### config.mk
export PLATFORM = ihp-sg13g2
export DESIGN_NAME = rmii_tx_driver
export DESIGN_NICKNAME = d
export VERILOG_FILES = /design/src/rtl/rmii_tx_driver_pkg.sv /design/src/rtl/crc32_2b.sv /design/src/rtl/rmii_tx_driver.sv
export SDC_FILE = /design/constraint.sdc
export NUM_CORES = 1
export LEC_CHECK = 0
export ABC_CLOCK_PERIOD_IN_PS = 900
export BUFFER_PORTS_ARGS = -buffer_cell sg13g2_buf_2
export CAP_MARGIN = 0
export CORE_AREA = 20 20 83 86
export DETAILED_ROUTE_END_ITERATION = 6
export DIE_AREA = 0 0 103 106
export PLACE_DENSITY_LB_ADDON = 0.2
export SLEW_MARGIN = 10
export SYNTH_ARGS = -nofsm -noshare
export SYNTH_HDL_FRONTEND = slang
export SYNTH_SLANG_ARGS = --single-unit
### constraint.sdc
create_clock -name clk -period 0.9 [get_ports clk]
set_input_delay 0.18 -clock clk [delete_from_list [all_inputs] [get_ports clk]]
set_output_delay 0.18 -clock clk [all_outputs]
set_load 0.05 [all_outputs]
### src/rtl/rmii_tx_driver_pkg.sv
// Shared RMII/CRC-32 constants, state encoding and helpers for the RMII transmit path.
// RMII_TX_FCS_EN adds the FCS state; the receive side reuses the CRC constants and step function.
package rmii_tx_driver_pkg;

  localparam logic [1:0]  RMII_PREAMBLE_DIBIT = 2'b01;
  localparam logic [1:0]  RMII_SFD_DIBIT      = 2'b11;
  localparam logic [31:0] CRC32_POLY          = 32'hEDB88320;
  localparam logic [31:0] CRC32_INIT          = 32'hFFFFFFFF;
  localparam int          RMII_IPG_DIBITS     = 48;
  localparam int          RMII_FCS_DIBITS     = 16;

`ifdef RMII_TX_FCS_EN
  typedef enum logic [2:0] {S_IDLE, S_PREAMBLE, S_DATA, S_FCS, S_IPG} tx_state_t;
`else
  typedef enum logic [1:0] {S_IDLE, S_PREAMBLE, S_DATA, S_IPG} tx_state_t;
`endif

  function automatic int clog2(input int v);
    int r;
    r = 0;
    while ((1 << r) < v) r++;
    return r;
  endfunction

  function automatic int max3(input int a, input int b, input int c);
    int m;
    m = (a > b) ? a : b;
    return (m > c) ? m : c;
  endfunction

  // Reflected CRC-32, bit 0 of the dibit enters first (matches wire order).
  function automatic logic [31:0] crc32_step2(input logic [31:0] c, input logic [1:0] d);
    logic [31:0] r;
    r = c;
    for (int i = 0; i < 2; i++)
      r = (r >> 1) ^ ((r[0] ^ d[i]) ? CRC32_POLY : 32'h0);
    return r;
  endfunction

endpackage

### src/rtl/crc32_2b.sv
// CRC-32 (Ethernet FCS) accumulator, two bits per clock; shared by the TX and RX RMII paths.
module crc32_2b
  import rmii_tx_driver_pkg::*;
(
  input  logic        clk,
  input  logic        reset,
  input  logic        init,
  input  logic        en,
  input  logic [1:0]  din,
  output logic [31:0] crc
);

  always_ff @(posedge clk) begin
    if (reset || init)
      crc <= CRC32_INIT;
    else if (en)
      crc <= crc32_step2(crc, din);
  end

endmodule

### src/rtl/rmii_tx_driver.sv
// RMII transmitter: frames a dibit stream with preamble/SFD, optional CRC-32 FCS and IPG.
// Define RMII_TX_FCS_EN to append the FCS in hardware; otherwise the caller supplies it.
module rmii_tx_driver
  import rmii_tx_driver_pkg::*;
#(
  parameter int PREAMBLE_DIBITS = 31,
  parameter int IPG_DIBITS      = RMII_IPG_DIBITS
) (
  input  logic       clk,
  input  logic       reset,
  input  logic [1:0] in,
  input  logic       in_valid,
  input  logic       in_last,
  output logic       in_ready,
  output logic       txen,
  output logic [1:0] txd,
  output logic       busy,
  output logic       done,
  output logic       underrun
);

  localparam int CW = clog2(max3(PREAMBLE_DIBITS, IPG_DIBITS, RMII_FCS_DIBITS) + 1);

  tx_state_t     state, state_nxt;
  logic [CW-1:0] cnt, cnt_nxt;
  logic          txen_nxt, busy_nxt, done_nxt, underrun_nxt;
  logic [1:0]    txd_nxt;

  assign in_ready = (state == S_DATA);

`ifdef RMII_TX_FCS_EN
  logic [31:0] crc, fcs;

  // Held in init while idle so every frame starts from a fresh CRC.
  crc32_2b u_crc (
    .clk   (clk),
    .reset (reset),
    .init  (state == S_IDLE),
    .en    (in_valid & in_ready),
    .din   (in),
    .crc   (crc)
  );

  assign fcs = ~crc;
`endif

  always_comb begin
    state_nxt    = state;
    cnt_nxt      = cnt;
    txen_nxt     = txen;
    txd_nxt      = txd;
    busy_nxt     = busy;
    done_nxt     = 1'b0;
    underrun_nxt = 1'b0;
    case (state)
      S_IDLE: begin
        if (in_valid) begin
          txen_nxt  = 1'b1;
          txd_nxt   = RMII_PREAMBLE_DIBIT;
          busy_nxt  = 1'b1;
          cnt_nxt   = CW'(1);
          state_nxt = S_PREAMBLE;
        end
      end
      S_PREAMBLE: begin
        // cnt = preamble dibits already on the wire.
        if (cnt == CW'(PREAMBLE_DIBITS)) begin
          txd_nxt   = RMII_SFD_DIBIT;
          cnt_nxt   = '0;
          state_nxt = S_DATA;
        end else begin
          txd_nxt = RMII_PREAMBLE_DIBIT;
          cnt_nxt = cnt + CW'(1);
        end
      end
      S_DATA: begin
        if (in_valid) begin
          txd_nxt = in;
          if (in_last) begin
            cnt_nxt = '0;
`ifdef RMII_TX_FCS_EN
            state_nxt = S_FCS;
`else
            state_nxt = S_IPG;
`endif
          end
        end else begin
          // Starved mid-payload: cut the frame now, first IPG cycle is this one.
          txen_nxt     = 1'b0;
          txd_nxt      = 2'b00;
          underrun_nxt = 1'b1;
          cnt_nxt      = CW'(1);
          state_nxt    = S_IPG;
        end
      end
`ifdef RMII_TX_FCS_EN
      S_FCS: begin
        txd_nxt = fcs[{cnt[3:0], 1'b0} +: 2];
        if (cnt == CW'(RMII_FCS_DIBITS - 1)) begin
          cnt_nxt   = '0;
          state_nxt = S_IPG;
        end else begin
          cnt_nxt = cnt + CW'(1);
        end
      end
`endif
      S_IPG: begin
        // Entered with txen still high after a normal frame: drop it and flag done.
        txen_nxt = 1'b0;
        txd_nxt  = 2'b00;
        done_nxt = txen;
        if (txen) begin
          cnt_nxt = CW'(1);
        end else if (cnt == CW'(IPG_DIBITS)) begin
          busy_nxt  = 1'b0;
          cnt_nxt   = '0;
          state_nxt = S_IDLE;
        end else begin
          cnt_nxt = cnt + CW'(1);
        end
      end
      default: state_nxt = S_IDLE;
    endcase
  end

  always_ff @(posedge clk) begin
    if (reset) begin
      state    <= S_IDLE;
      cnt      <= '0;
      txen     <= 1'b0;
      txd      <= 2'b00;
      busy     <= 1'b0;
      done     <= 1'b0;
      underrun <= 1'b0;
    end else begin
      state    <= state_nxt;
      cnt      <= cnt_nxt;
      txen     <= txen_nxt;
      txd      <= txd_nxt;
      busy     <= busy_nxt;
      done     <= done_nxt;
      underrun <= underrun_nxt;
    end
  end

endmodule

==> reports/metrics.csv, run 1 <==
metric;value;unit
status;finished, violations left;
violations in the final reports;setup timing;
Max-slew headroom;93.4;%
Gate Count Post-Synth;94;
clk sink count;14;
detailed-route wire length;3.23;mm
final core utilization;54.7;%
multiplexer share of the synthesized area;1.36;%
Top Ports;13;
CTS tree;built;
Rows;16;
Netlist Area Pre-Place;0.00147;mm2
critical path's top delay family;simple AND/OR/NAND/NOR gates;
antenna cells;0;
initial core utilization;38.9;%
die area;0.0109;mm2
vias in the first global route;807;
Net Sw Power;0.221;mW
Tap Count;0;
Yosys Warn Count;1;
unrepaired setup endpoints after global routing;yes;
max_cap viols;0;
DR iter-0 viols;147;
total gr overflow;0;
nets;165;
Final WS setup;-0.0168;ns
post-synth cell types;27;
Final Hold Viols;0;
routed vias;907;
Floorplan Core Area;0.00377;mm2
Avg Vias per Cell;5.78;
Post-Place Worst Slack;-0.0580;ns
Area after DPL;0.00185;mm2
initial antenna violation count;0;
Pins Over Slew Limit;0;
Clock Path Buffers;2;
xor and xnor fraction of the mapped netlist area;0;%
CTS buffer count;3;
sequential share of the synthesized area;46.7;%
area fraction in compound gates after synthesis;16.9;%
Inst Count DP;143;
post-route design area;0.00206;mm2
Pint;0.994;mW
PD cells;588;mW/mm2
antenna-violating nets left;0;
total power;1.21;mW
Comb pwr share;12.8;%
largest family of logic cells by synthesized area;simple AND/OR/NAND/NOR gates;
I/O Buffers;12;
Startpoint Class;flip-flop;
Final period util;102;%
critical path's slowest cell;dfrbpq_2;
kind of critical path;reg -> reg;
Max VDD drop;0.00784;V
chip height;106;um
worst-case clock skew;0.00894;ns
Die X;103;um
Clock transition at path regs;0.08;ns
WP data arrival;0.97;ns
CP max FO;6;
DRC;0;
hold slack final;0.184;ns
DP Wirelength;2.24;mm
Cell Chain, Critical Path;nand3_1 -> buf_1 -> o21ai_1 -> nor2b_1 -> a221oi_1;
fraction of layout cells with a size suffix above 1;28.0;%
min Tclk post-route;0.917;ns
clock latency at the later pin of the worst-skew pair;0.18;ns
Seq cells post-synth;14;
simple-gate portion of the synthesized area;29.5;%
pins over their fanout limit;0;
switch share;18.2;%
Required @ worst endpoint;0.96;ns
Final Setup Violations;2;
part of the power in registers;71.7;%
fin cells;157;
RD Place Congestion;0.481;
predominant post-synthesis flop cell;dfrbpq_1;
R2R Setup Slk;-0.02;ns
CTS root buffer;buf_2;
Leakage;117;nW
gr usage total;4.04;%
Mean Syn Cell Area;15.6;um2
clock power share;15.5;%
worst-margin pin slew;0.166;ns
CP Capture Type;flip-flop;
area grow syn2layout;40.7;%
WL per Instance;20.5;um
CTS HTree Levels;1;
fmax;1090;MHz
crit path buf inv count;1;
largest net degree at the start of global routing;9;
Hold Path Class;in -> reg;
sum of negative setup slack;-0.0213;ns
first-pass GRT wire length;4.87;mm
Pre-antenna DRT Iters;4;
Slowest Stage Delay on Critical Path;0.23;ns
==> power groups by stage <==
stage          sequential, mW  clock, mW  combinational [mW]
4_1_cts                 0.867      0.200               0.146
3_5_place_dp            0.885          0               0.125
5_1_grt                 0.868      0.227               0.170
2_1_floorplan           0.898          0              0.0623
6_report                0.870      0.189               0.155
3_3_place_gp            0.885          0               0.122
==> metal layers <==
layer | global-route usage (%) | wire, um | up-vias
Metal3 | 5.96 | 1250 | 31
Metal4 | 0.0920 | 153 | 0
Metal2 | 10.9 | 1820 | 415
Metal1 | - | - | 461
Metal5 | 0 | 0 | -
==> cells in the mapped netlist, types with 2 or more instances <==
cell type | instances | area share [%]
a21oi_1 | 10 | 6.2
nand2_1 | 5 | 2.5
nand3_1 | 4 | 2.5
and3_1 | 2 | 1.7
dfrbpq_1 | 14 | 47
nor3_1 | 4 | 2.5
or4_1 | 2 | 2.0
nand3b_1 | 4 | 3.5
nor2b_1 | 7 | 4.3
and2_1 | 3 | 1.9
inv_1 | 6 | 2.2
nand2b_1 | 2 | 1.2
a221oi_1 | 3 | 3.0
nand4_1 | 2 | 1.5
nor2_1 | 4 | 2.0
o21ai_1 | 11 | 6.8
==> worst register-to-register path, stage by stage, from the launching register on <==
cell and delay [ns]:
dfrbpq_2 0.23, nand3_1 0.16, buf_1 0.11, o21ai_1 0.09, nor2b_1 0.12, a221oi_1 0.09
==> final cells by class <==
| cell class | count | area (um2) |
|---|---|---|
| Fill cell | 220 | 1710 |
| Multi-Input combinational cell | 70 | 742 |
| Sequential cell | 14 | 699 |
| Timing Repair Buffer | 50 | 455 |
| Tie cell | 14 | 102 |
| Inverter | 6 | 39.9 |
| Clock buffer | 3 | 27.2 |
==> sequential cells by signal, indices dropped and copies added (netlist names) <==
signal / count
underrun: 1
cnt: 6
state: 2
done: 1
txen: 1
busy: 1
txd: 2
==> path summary, 6_finish.rpt <==
path	from	end	depth (start not counted)
max	cnt[0]$_SDFFE_PP0P_	cnt[5]$_SDFFE_PP0P_	5
min	reset	cnt[4]$_SDFFE_PP0P_	2
max reg2reg	cnt[0]$_SDFFE_PP0P_	cnt[5]$_SDFFE_PP0P_	5
min reg2reg	cnt[5]$_SDFFE_PP0P_	cnt[5]$_SDFFE_PP0P_	2
==> cells in the final DEF, fill, tap and decap left out, types with 2 or more instances in the layout <==
cell type and count:
nor3_1 2, a21oi_2 2, nor2b_1 5, nand4_1 2, or4_1 2, buf_8 4, and3_1 2, nor2_2 3
nor3_2 2, and2_1 2, tiehi 14, dfrbpq_1 7, buf_1 31, nand3_1 4, nand2b_1 2, a21oi_1 9
nor2b_2 2, buf_2 18, dfrbpq_2 7, o21ai_1 11, nand2_1 5, inv_1 4, a221oi_1 3, nand3b_1 4
==> kinds of logic (layout without fill, tap and decap cells) <==
family	after synthesis	in the layout
simple gates	44	44
other cells	1	14
flops	14	14
compound gates	25	25
mux	1	1
buf+inv	9	59
==> what timing repair did <==
item | CTS | global route
hold endpoints to repair | 0 | 0
setup buffers | 7 | 6
endpoints found under the setup margin | 7 | 10
pin swaps | 7 | 12
gates resized for setup | 15 | 13
hold buffers | 0 | 0
No activity file was read; power rests on OpenSTA's default activity.
==> run 2, diff against run 1 <==
CORE_AREA = 18 18 81 84   (was 20 20 83 86)
DIE_AREA = 0 0 99 102   (was 0 0 103 106)
PLACE_DENSITY = 0.68   (was unset)
PLACE_DENSITY_LB_ADDON = unset   (was 0.2)
==> reports/metrics.csv, run 2 (same netlist as run 1, synthesis figures left out) <==
metric;value;unit;change
antenna cells;0;;unchanged
CP max FO;7;;+1
RD Place Congestion;0.490;;+1.9%
worst-margin pin slew;0.172;ns;+0.00567 ns
Startpoint Class;flip-flop;;
Pre-antenna DRT Iters;4;;unchanged
Filler Cell Count;248;;+13%
crit path buf inv count;0;;-1
Clock transition at path regs;0.09;ns;about the same
DR iter-0 viols;70;;-52%
CTS Hold Bufs;0;;unchanged
die area;0.0101;mm2;-7.5%
fmax;1070;MHz;-2.2%
first-pass GRT wire length;4.70;mm;-3.4%
DP Wirelength;2.25;mm;+0.34%
routed vias;839;;-7.5%
hold slack final;0.167;ns;-0.0167 ns
Slowest Stage Delay on Critical Path;0.23;ns;about the same
most frequent cells in the layout;buf_1 (27), buf_2 (18), tiehi (14);;
vias in the first global route;824;;+2.1%
CTS HTree Levels;1;;unchanged
Required @ worst endpoint;0.96;ns;about the same
max_cap viols;0;;unchanged
I/O Buffers;12;;unchanged
Die X;99;um;-3.9%
largest net degree at the start of global routing;9;;unchanged
Final WS setup;-0.0373;ns;-0.0205 ns
unrepaired setup endpoints after global routing;yes;;
Clock Path Buffers;2;;unchanged
fraction of layout cells with a size suffix above 1;27.3;%;-0.75 points
WP data arrival;1.00;ns;+0.03 ns
kind of critical path;reg -> reg;;
chip height;102;um;-3.8%
final core utilization;51.1;%;-3.6 points
Final Hold Viols;0;;unchanged
Cell Chain, Critical Path;nand3b_1 -> a21oi_2 -> mux2_2 -> a21oi_2;;
Pins Over Slew Limit;0;;unchanged
max FFs per register;6;;unchanged
Final period util;104;%;+2.3 points
cell mode on critical path;a21oi_2;;
nets;162;;-1.8%
critical path's top delay family;compound AO/OA/AOI/OAI gates;;
area grow syn2layout;39.7;%;
status;finished, violations left;;
Rows;17;;+1
Final Setup Violations;5;;+3
sum of negative setup slack;-0.134;ns;-0.113 ns
WL per Instance;18.7;um;-8.9%
Hold Path Class;in -> reg;;
gr usage total;4.14;%;+0.10 points
Max-slew headroom;93.2;%;-0.23 points
CTS buffer count;3;;unchanged
Leakage;130;nW;+12%
post-route design area;0.00205;mm2;-0.70%
Avg Vias per Cell;5.45;;-5.7%
min Tclk post-route;0.937;ns;+0.0205 ns
pins over their fanout limit;0;;unchanged
Area after DPL;0.00187;mm2;+1.3%
Max VDD drop;0.0117;V;+49%
Floorplan Core Area;0.00401;mm2;+6.2%
most common cell after layout, fill and taps aside;buf_1;;
Tap Count;0;;unchanged
CTS root buffer;buf_2;;
worst-case clock skew;0.00770;ns;-0.00124 ns
CTS tree;built;;
detailed-route wire length;2.88;mm;-11%
total power;1.20;mW;-1.4%
critical path's slowest cell;dfrbpq_2;;
Reg with most FFs;cnt;;
PD cells;584;mW/mm2;-0.66%
top flop regs;cnt: 6 flops, state: 2 flops, txd: 2 flops;;
CP Capture Type;flip-flop;;
clock latency at the later pin of the worst-skew pair;0.18;ns;about the same
total gr overflow;0;;unchanged
clk sink count;14;;unchanged
initial antenna violation count;0;;unchanged
Top Ports;13;;unchanged
antenna-violating nets left;0;;unchanged
initial core utilization;36.6;%;-2.3 points
DRC;0;;unchanged
violations in the final reports;setup timing;;
run 2: final timing paths:
check	from	end	slack, ns	depth (start not counted)
worst max register to register	state[1]$_SDFFE_PP0P_	cnt[0]$_SDFFE_PP0P_	-0.04	4
worst min-delay path	reset	txd[1]$_SDFFE_PP0P_	0.17	2
worst min register to register	txen$_SDFFE_PP0P_	txen$_SDFFE_PP0P_	0.33	2
worst max-delay path	state[1]$_SDFFE_PP0P_	cnt[0]$_SDFFE_PP0P_	-0.04	4
run 2: routing by layer:
| metal | track usage (%) | wire (um) | up-vias |
|---|---|---|---|
| Metal1 | - | - | 452 |
| Metal2 | 10.4 | 1580 | 364 |
| Metal3 | 6.50 | 1200 | 23 |
| Metal4 | 0 | 97 | 0 |
| Metal5 | 0 | 0 | - |
run 2: what timing repair did:
action	CTS	global route
pin swaps	6	4
setup buffers	1	2
setup endpoints to repair	10	11
gates resized for setup	12	16
run 2: report_power, final:
group          total, mW  internal [mW]  switching, mW
clock              0.196         0.0675          0.128
sequential         0.869          0.857         0.0122
combinational      0.133         0.0555         0.0778
total               1.20          0.980          0.218
run 2: cell type report:
cell class	count	area [um2]	share of cell area, %
flip-flops and latches	14	700	34.2
clock buffers	3	27.2	1.33
repair buffers	47	450	21.9
multi-input cells	70	726	35.4
inverters	6	45.4	2.21
tie cells	14	102	4.96
run 2: per-stage QoR:
step | cells | setup WS (ns)
2_1_floorplan | 107 | 0.00299
3_3_place_gp | 148 | -0.0205
3_5_place_dp | 148 | -0.0640
4_1_cts | 152 | -0.0182
5_1_grt | 154 | -0.117
6_report | 154 | -0.0373
==> run 3, diff against run 2 <==
ABC_AREA = 1   (was unset)
PLACE_DENSITY = 0.67   (was 0.68)
==> reports/metrics.csv, run 3 <==
metric;value;unit;change
CP endpoint;cnt[1]$_SDFFE_PP0P_;;
clk sink count;14;;unchanged
min Tclk post-route;0.934;ns;-0.00356 ns
max_cap viols;0;;unchanged
R2R Path End;cnt[1]$_SDFFE_PP0P_;;
largest net degree at the start of global routing;9;;unchanged
Yosys top cell by area;dfrbpq_1;;
top flop regs;cnt: 6 flops, state: 2 flops, txd: 2 flops;;
Reg with most FFs;cnt;;
detailed-route wire length;2.51;mm;-13%
area grow syn2layout;33.8;%;
R2R Setup Slk;-0.03;ns;about the same
Hold Path Class;in -> reg;;
fraction of layout cells with a size suffix above 1;27.3;%;unchanged
I/O Buffers;12;;unchanged
Top Ports;13;;unchanged
Mean Syn Cell Area;13.9;um2;-11%
unrepaired setup endpoints after global routing;yes;;
CTS root buffer;buf_2;;
worst-margin pin slew;0.172;ns;+0.000267 ns
Inst Count DP;145;;-2.0%
Gate Count Post-Synth;102;;+8.5%
Final Hold Viols;0;;unchanged
max FFs per register;6;;unchanged
DR iter-0 viols;41;;-41%
fin cells;154;;unchanged
antenna cells;0;;unchanged
Pins Over Slew Limit;0;;unchanged
gr usage total;3.88;%;-0.26 points
RD Place Congestion;0.490;;about the same
final core utilization;47.2;%;-3.9 points
most common cell after layout, fill and taps aside;buf_1;;
routed vias;760;;-9.4%
Max VDD drop;0.00718;V;-38%
status;finished, violations left;;
Yosys Warn Count;1;;unchanged
top cells by area, synth;dfrbpq_1 (48%), a21oi_1 (8.3%), nand2_1 (7.7%);;
first-pass GRT wire length;4.40;mm;-6.4%
WL per Instance;16.3;um;-13%
violations in the final reports;setup timing;;
CP max FO;4;;-3
top-area cell type share of the netlist area;48.5;%;+1.7 points
kind of critical path;reg -> reg;;
Critical path origin;state[1]$_SDFFE_PP0P_;;
nets;161;;-0.62%
DRC;0;;unchanged
Netlist Area Pre-Place;0.00142;mm2;-3.6%
Clock transition at path regs;0.08;ns;about the same
Clock Path Buffers;2;;unchanged
predominant post-synthesis flop cell;dfrbpq_1;;
fmax;1070;MHz;+0.38%
Startpoint Class;flip-flop;;
total gr overflow;0;;unchanged
worst-case clock skew;0.00233;ns;-0.00537 ns
post-synth cell types;20;;-26%
CTS buffer count;3;;unchanged
initial core utilization;35.3;%;-1.3 points
Required @ worst endpoint;0.96;ns;about the same
Post-synth top cells;inv_1 (16), nand2_1 (15), dfrbpq_1 (14), a21oi_1 (13), nor2_1 (12);;
die area;0.0101;mm2;unchanged
initial antenna violation count;0;;unchanged
Die X;99;um;unchanged
count leader, synth;inv_1;;
Avg Vias per Cell;4.94;;-9.4%
DP Wirelength;1.99;mm;-11%
Pre-antenna DRT Iters;4;;unchanged
Tap Count;0;;unchanged
pins over their fanout limit;0;;unchanged
Rows;17;;unchanged
Floorplan Core Area;0.00401;mm2;unchanged
sequential share of the synthesized area;48.5;%;+1.7 points
WP data arrival;0.99;ns;about the same
Max-slew headroom;93.1;%;about the same
Worst Reg2Reg Path Length in Cells;7;;+3
Filler Cell Count;256;;+3.2%
Leakage;137;nW;+5.3%
Final period util;104;%;-0.40 points
CP Capture Type;flip-flop;;
CTS Hold Bufs;0;;unchanged
CTS HTree Levels;1;;unchanged
Seq cells post-synth;14;;unchanged
Final Setup Violations;6;;+1
CTS tree;built;;
vias in the first global route;783;;-5.0%
antenna-violating nets left;0;;unchanged
RR Startpoint;state[1]$_SDFFE_PP0P_;;
chip height;102;um;unchanged
PD cells;983;mW/mm2;+68%
clock latency at the later pin of the worst-skew pair;0.18;ns;about the same
most frequent cells in the layout;buf_1 (20), buf_2 (18), tiehi (14);;
Final WS setup;-0.0337;ns;+0.00356 ns
==> run 3: cell types whose count changed after synthesis, moves of 3 or more <==
cell	previous run	this run
nand2_1	5	15
nand3_1	4	10
inv_1	6	16
a221oi_1	3	0
nand3b_1	4	1
and2_1	3	0
nor2_1	4	12
o21ai_1	11	6
nor2b_1	7	3
a21oi_1	10	13
==> run 3: what timing repair did <==
action	CTS	global route
pin swaps	9	10
resized for setup	12	10
hold endpoints to repair	0	0
setup buffers	3	3
endpoints found under the setup margin	11	12
==> run 3: how the worst min path moves through the flow <==
stage / startpoint / cells past startpoint / to
6_report: reset / 2 / cnt[1]$_SDFFE_PP0P_
5_1_grt: reset / 2 / done$_SDFF_PP0_
4_1_cts: reset / 2 / cnt[1]$_SDFFE_PP0P_
3_5_place_dp: busy$_SDFFE_PP0P_ / 2 / busy$_SDFFE_PP0P_
3_3_place_gp: busy$_SDFFE_PP0P_ / 2 / busy$_SDFFE_PP0P_
2_1_floorplan: reset / 1 / busy$_SDFFE_PP0P_
==> run 3: critical path, cell delays in order (launching register included) <==
cell and delay [ns]:
dfrbpq_2 0.24, nor3_2 0.16, inv_1 0.07, o21ai_1 0.05
buf_2 0.11, buf_1 0.08, nand2_2 0.04, a21oi_1 0.06
==> run 3: final cells by class <==
type                       count  area (um2)  area share, %
clock buffer                   4        34.5           1.82
multi-input combinational     70         655           34.6
timing repair buffer          35         298           15.7
tie                           14         102           5.36
sequential                    14         695           36.7
inverter                      17         111           5.84
==> run 3: kinds of logic (layout without fill, tap and decap cells) <==
logic type / count (synthesis) / in the layout / synth area share, %
other cells: 1 / 14 / 0.513
buf+inv: 17 / 56 / 7.44
xor+xnor: 1 / 1 / 1.03
simple gates: 48 / 48 / 28.5
flops: 14 / 14 / 48.5
compound gates: 21 / 21 / 14.1
==> run 3: where the power goes <==
| part | switching, mW | internal (mW) |
|---|---|---|
| clock | 0.125 | 0.0796 |
| sequential | 0.0596 | 0.965 |
| combinational | 0.380 | 0.253 |
==> run 3: metal layers <==
layer	up-vias	wire (um)	GRT usage (%)	part of all wire (%)
Metal1	428	-	-	-
Metal2	318	1430	10.0	57
Metal3	14	1040	5.91	41
Metal4	0	40	0	1.6
Metal5	-	0	0	0
==> run 3: through the flow <==
stage          worst slack, ns  total power, mW  area [um2]  setup TNS, ns  hold slack [ns]
3_3_place_gp           -0.0347             1.59        1750         -0.159            0.287
5_1_grt                 -0.121             1.97        1890         -0.930            0.152
3_5_place_dp           -0.0244             1.60        1750        -0.0896            0.292
2_1_floorplan           -0.163             1.39        1510          -1.03            0.233
4_1_cts                -0.0395             1.84        1850         -0.120            0.160
6_report               -0.0337             1.86        1890         -0.123            0.166
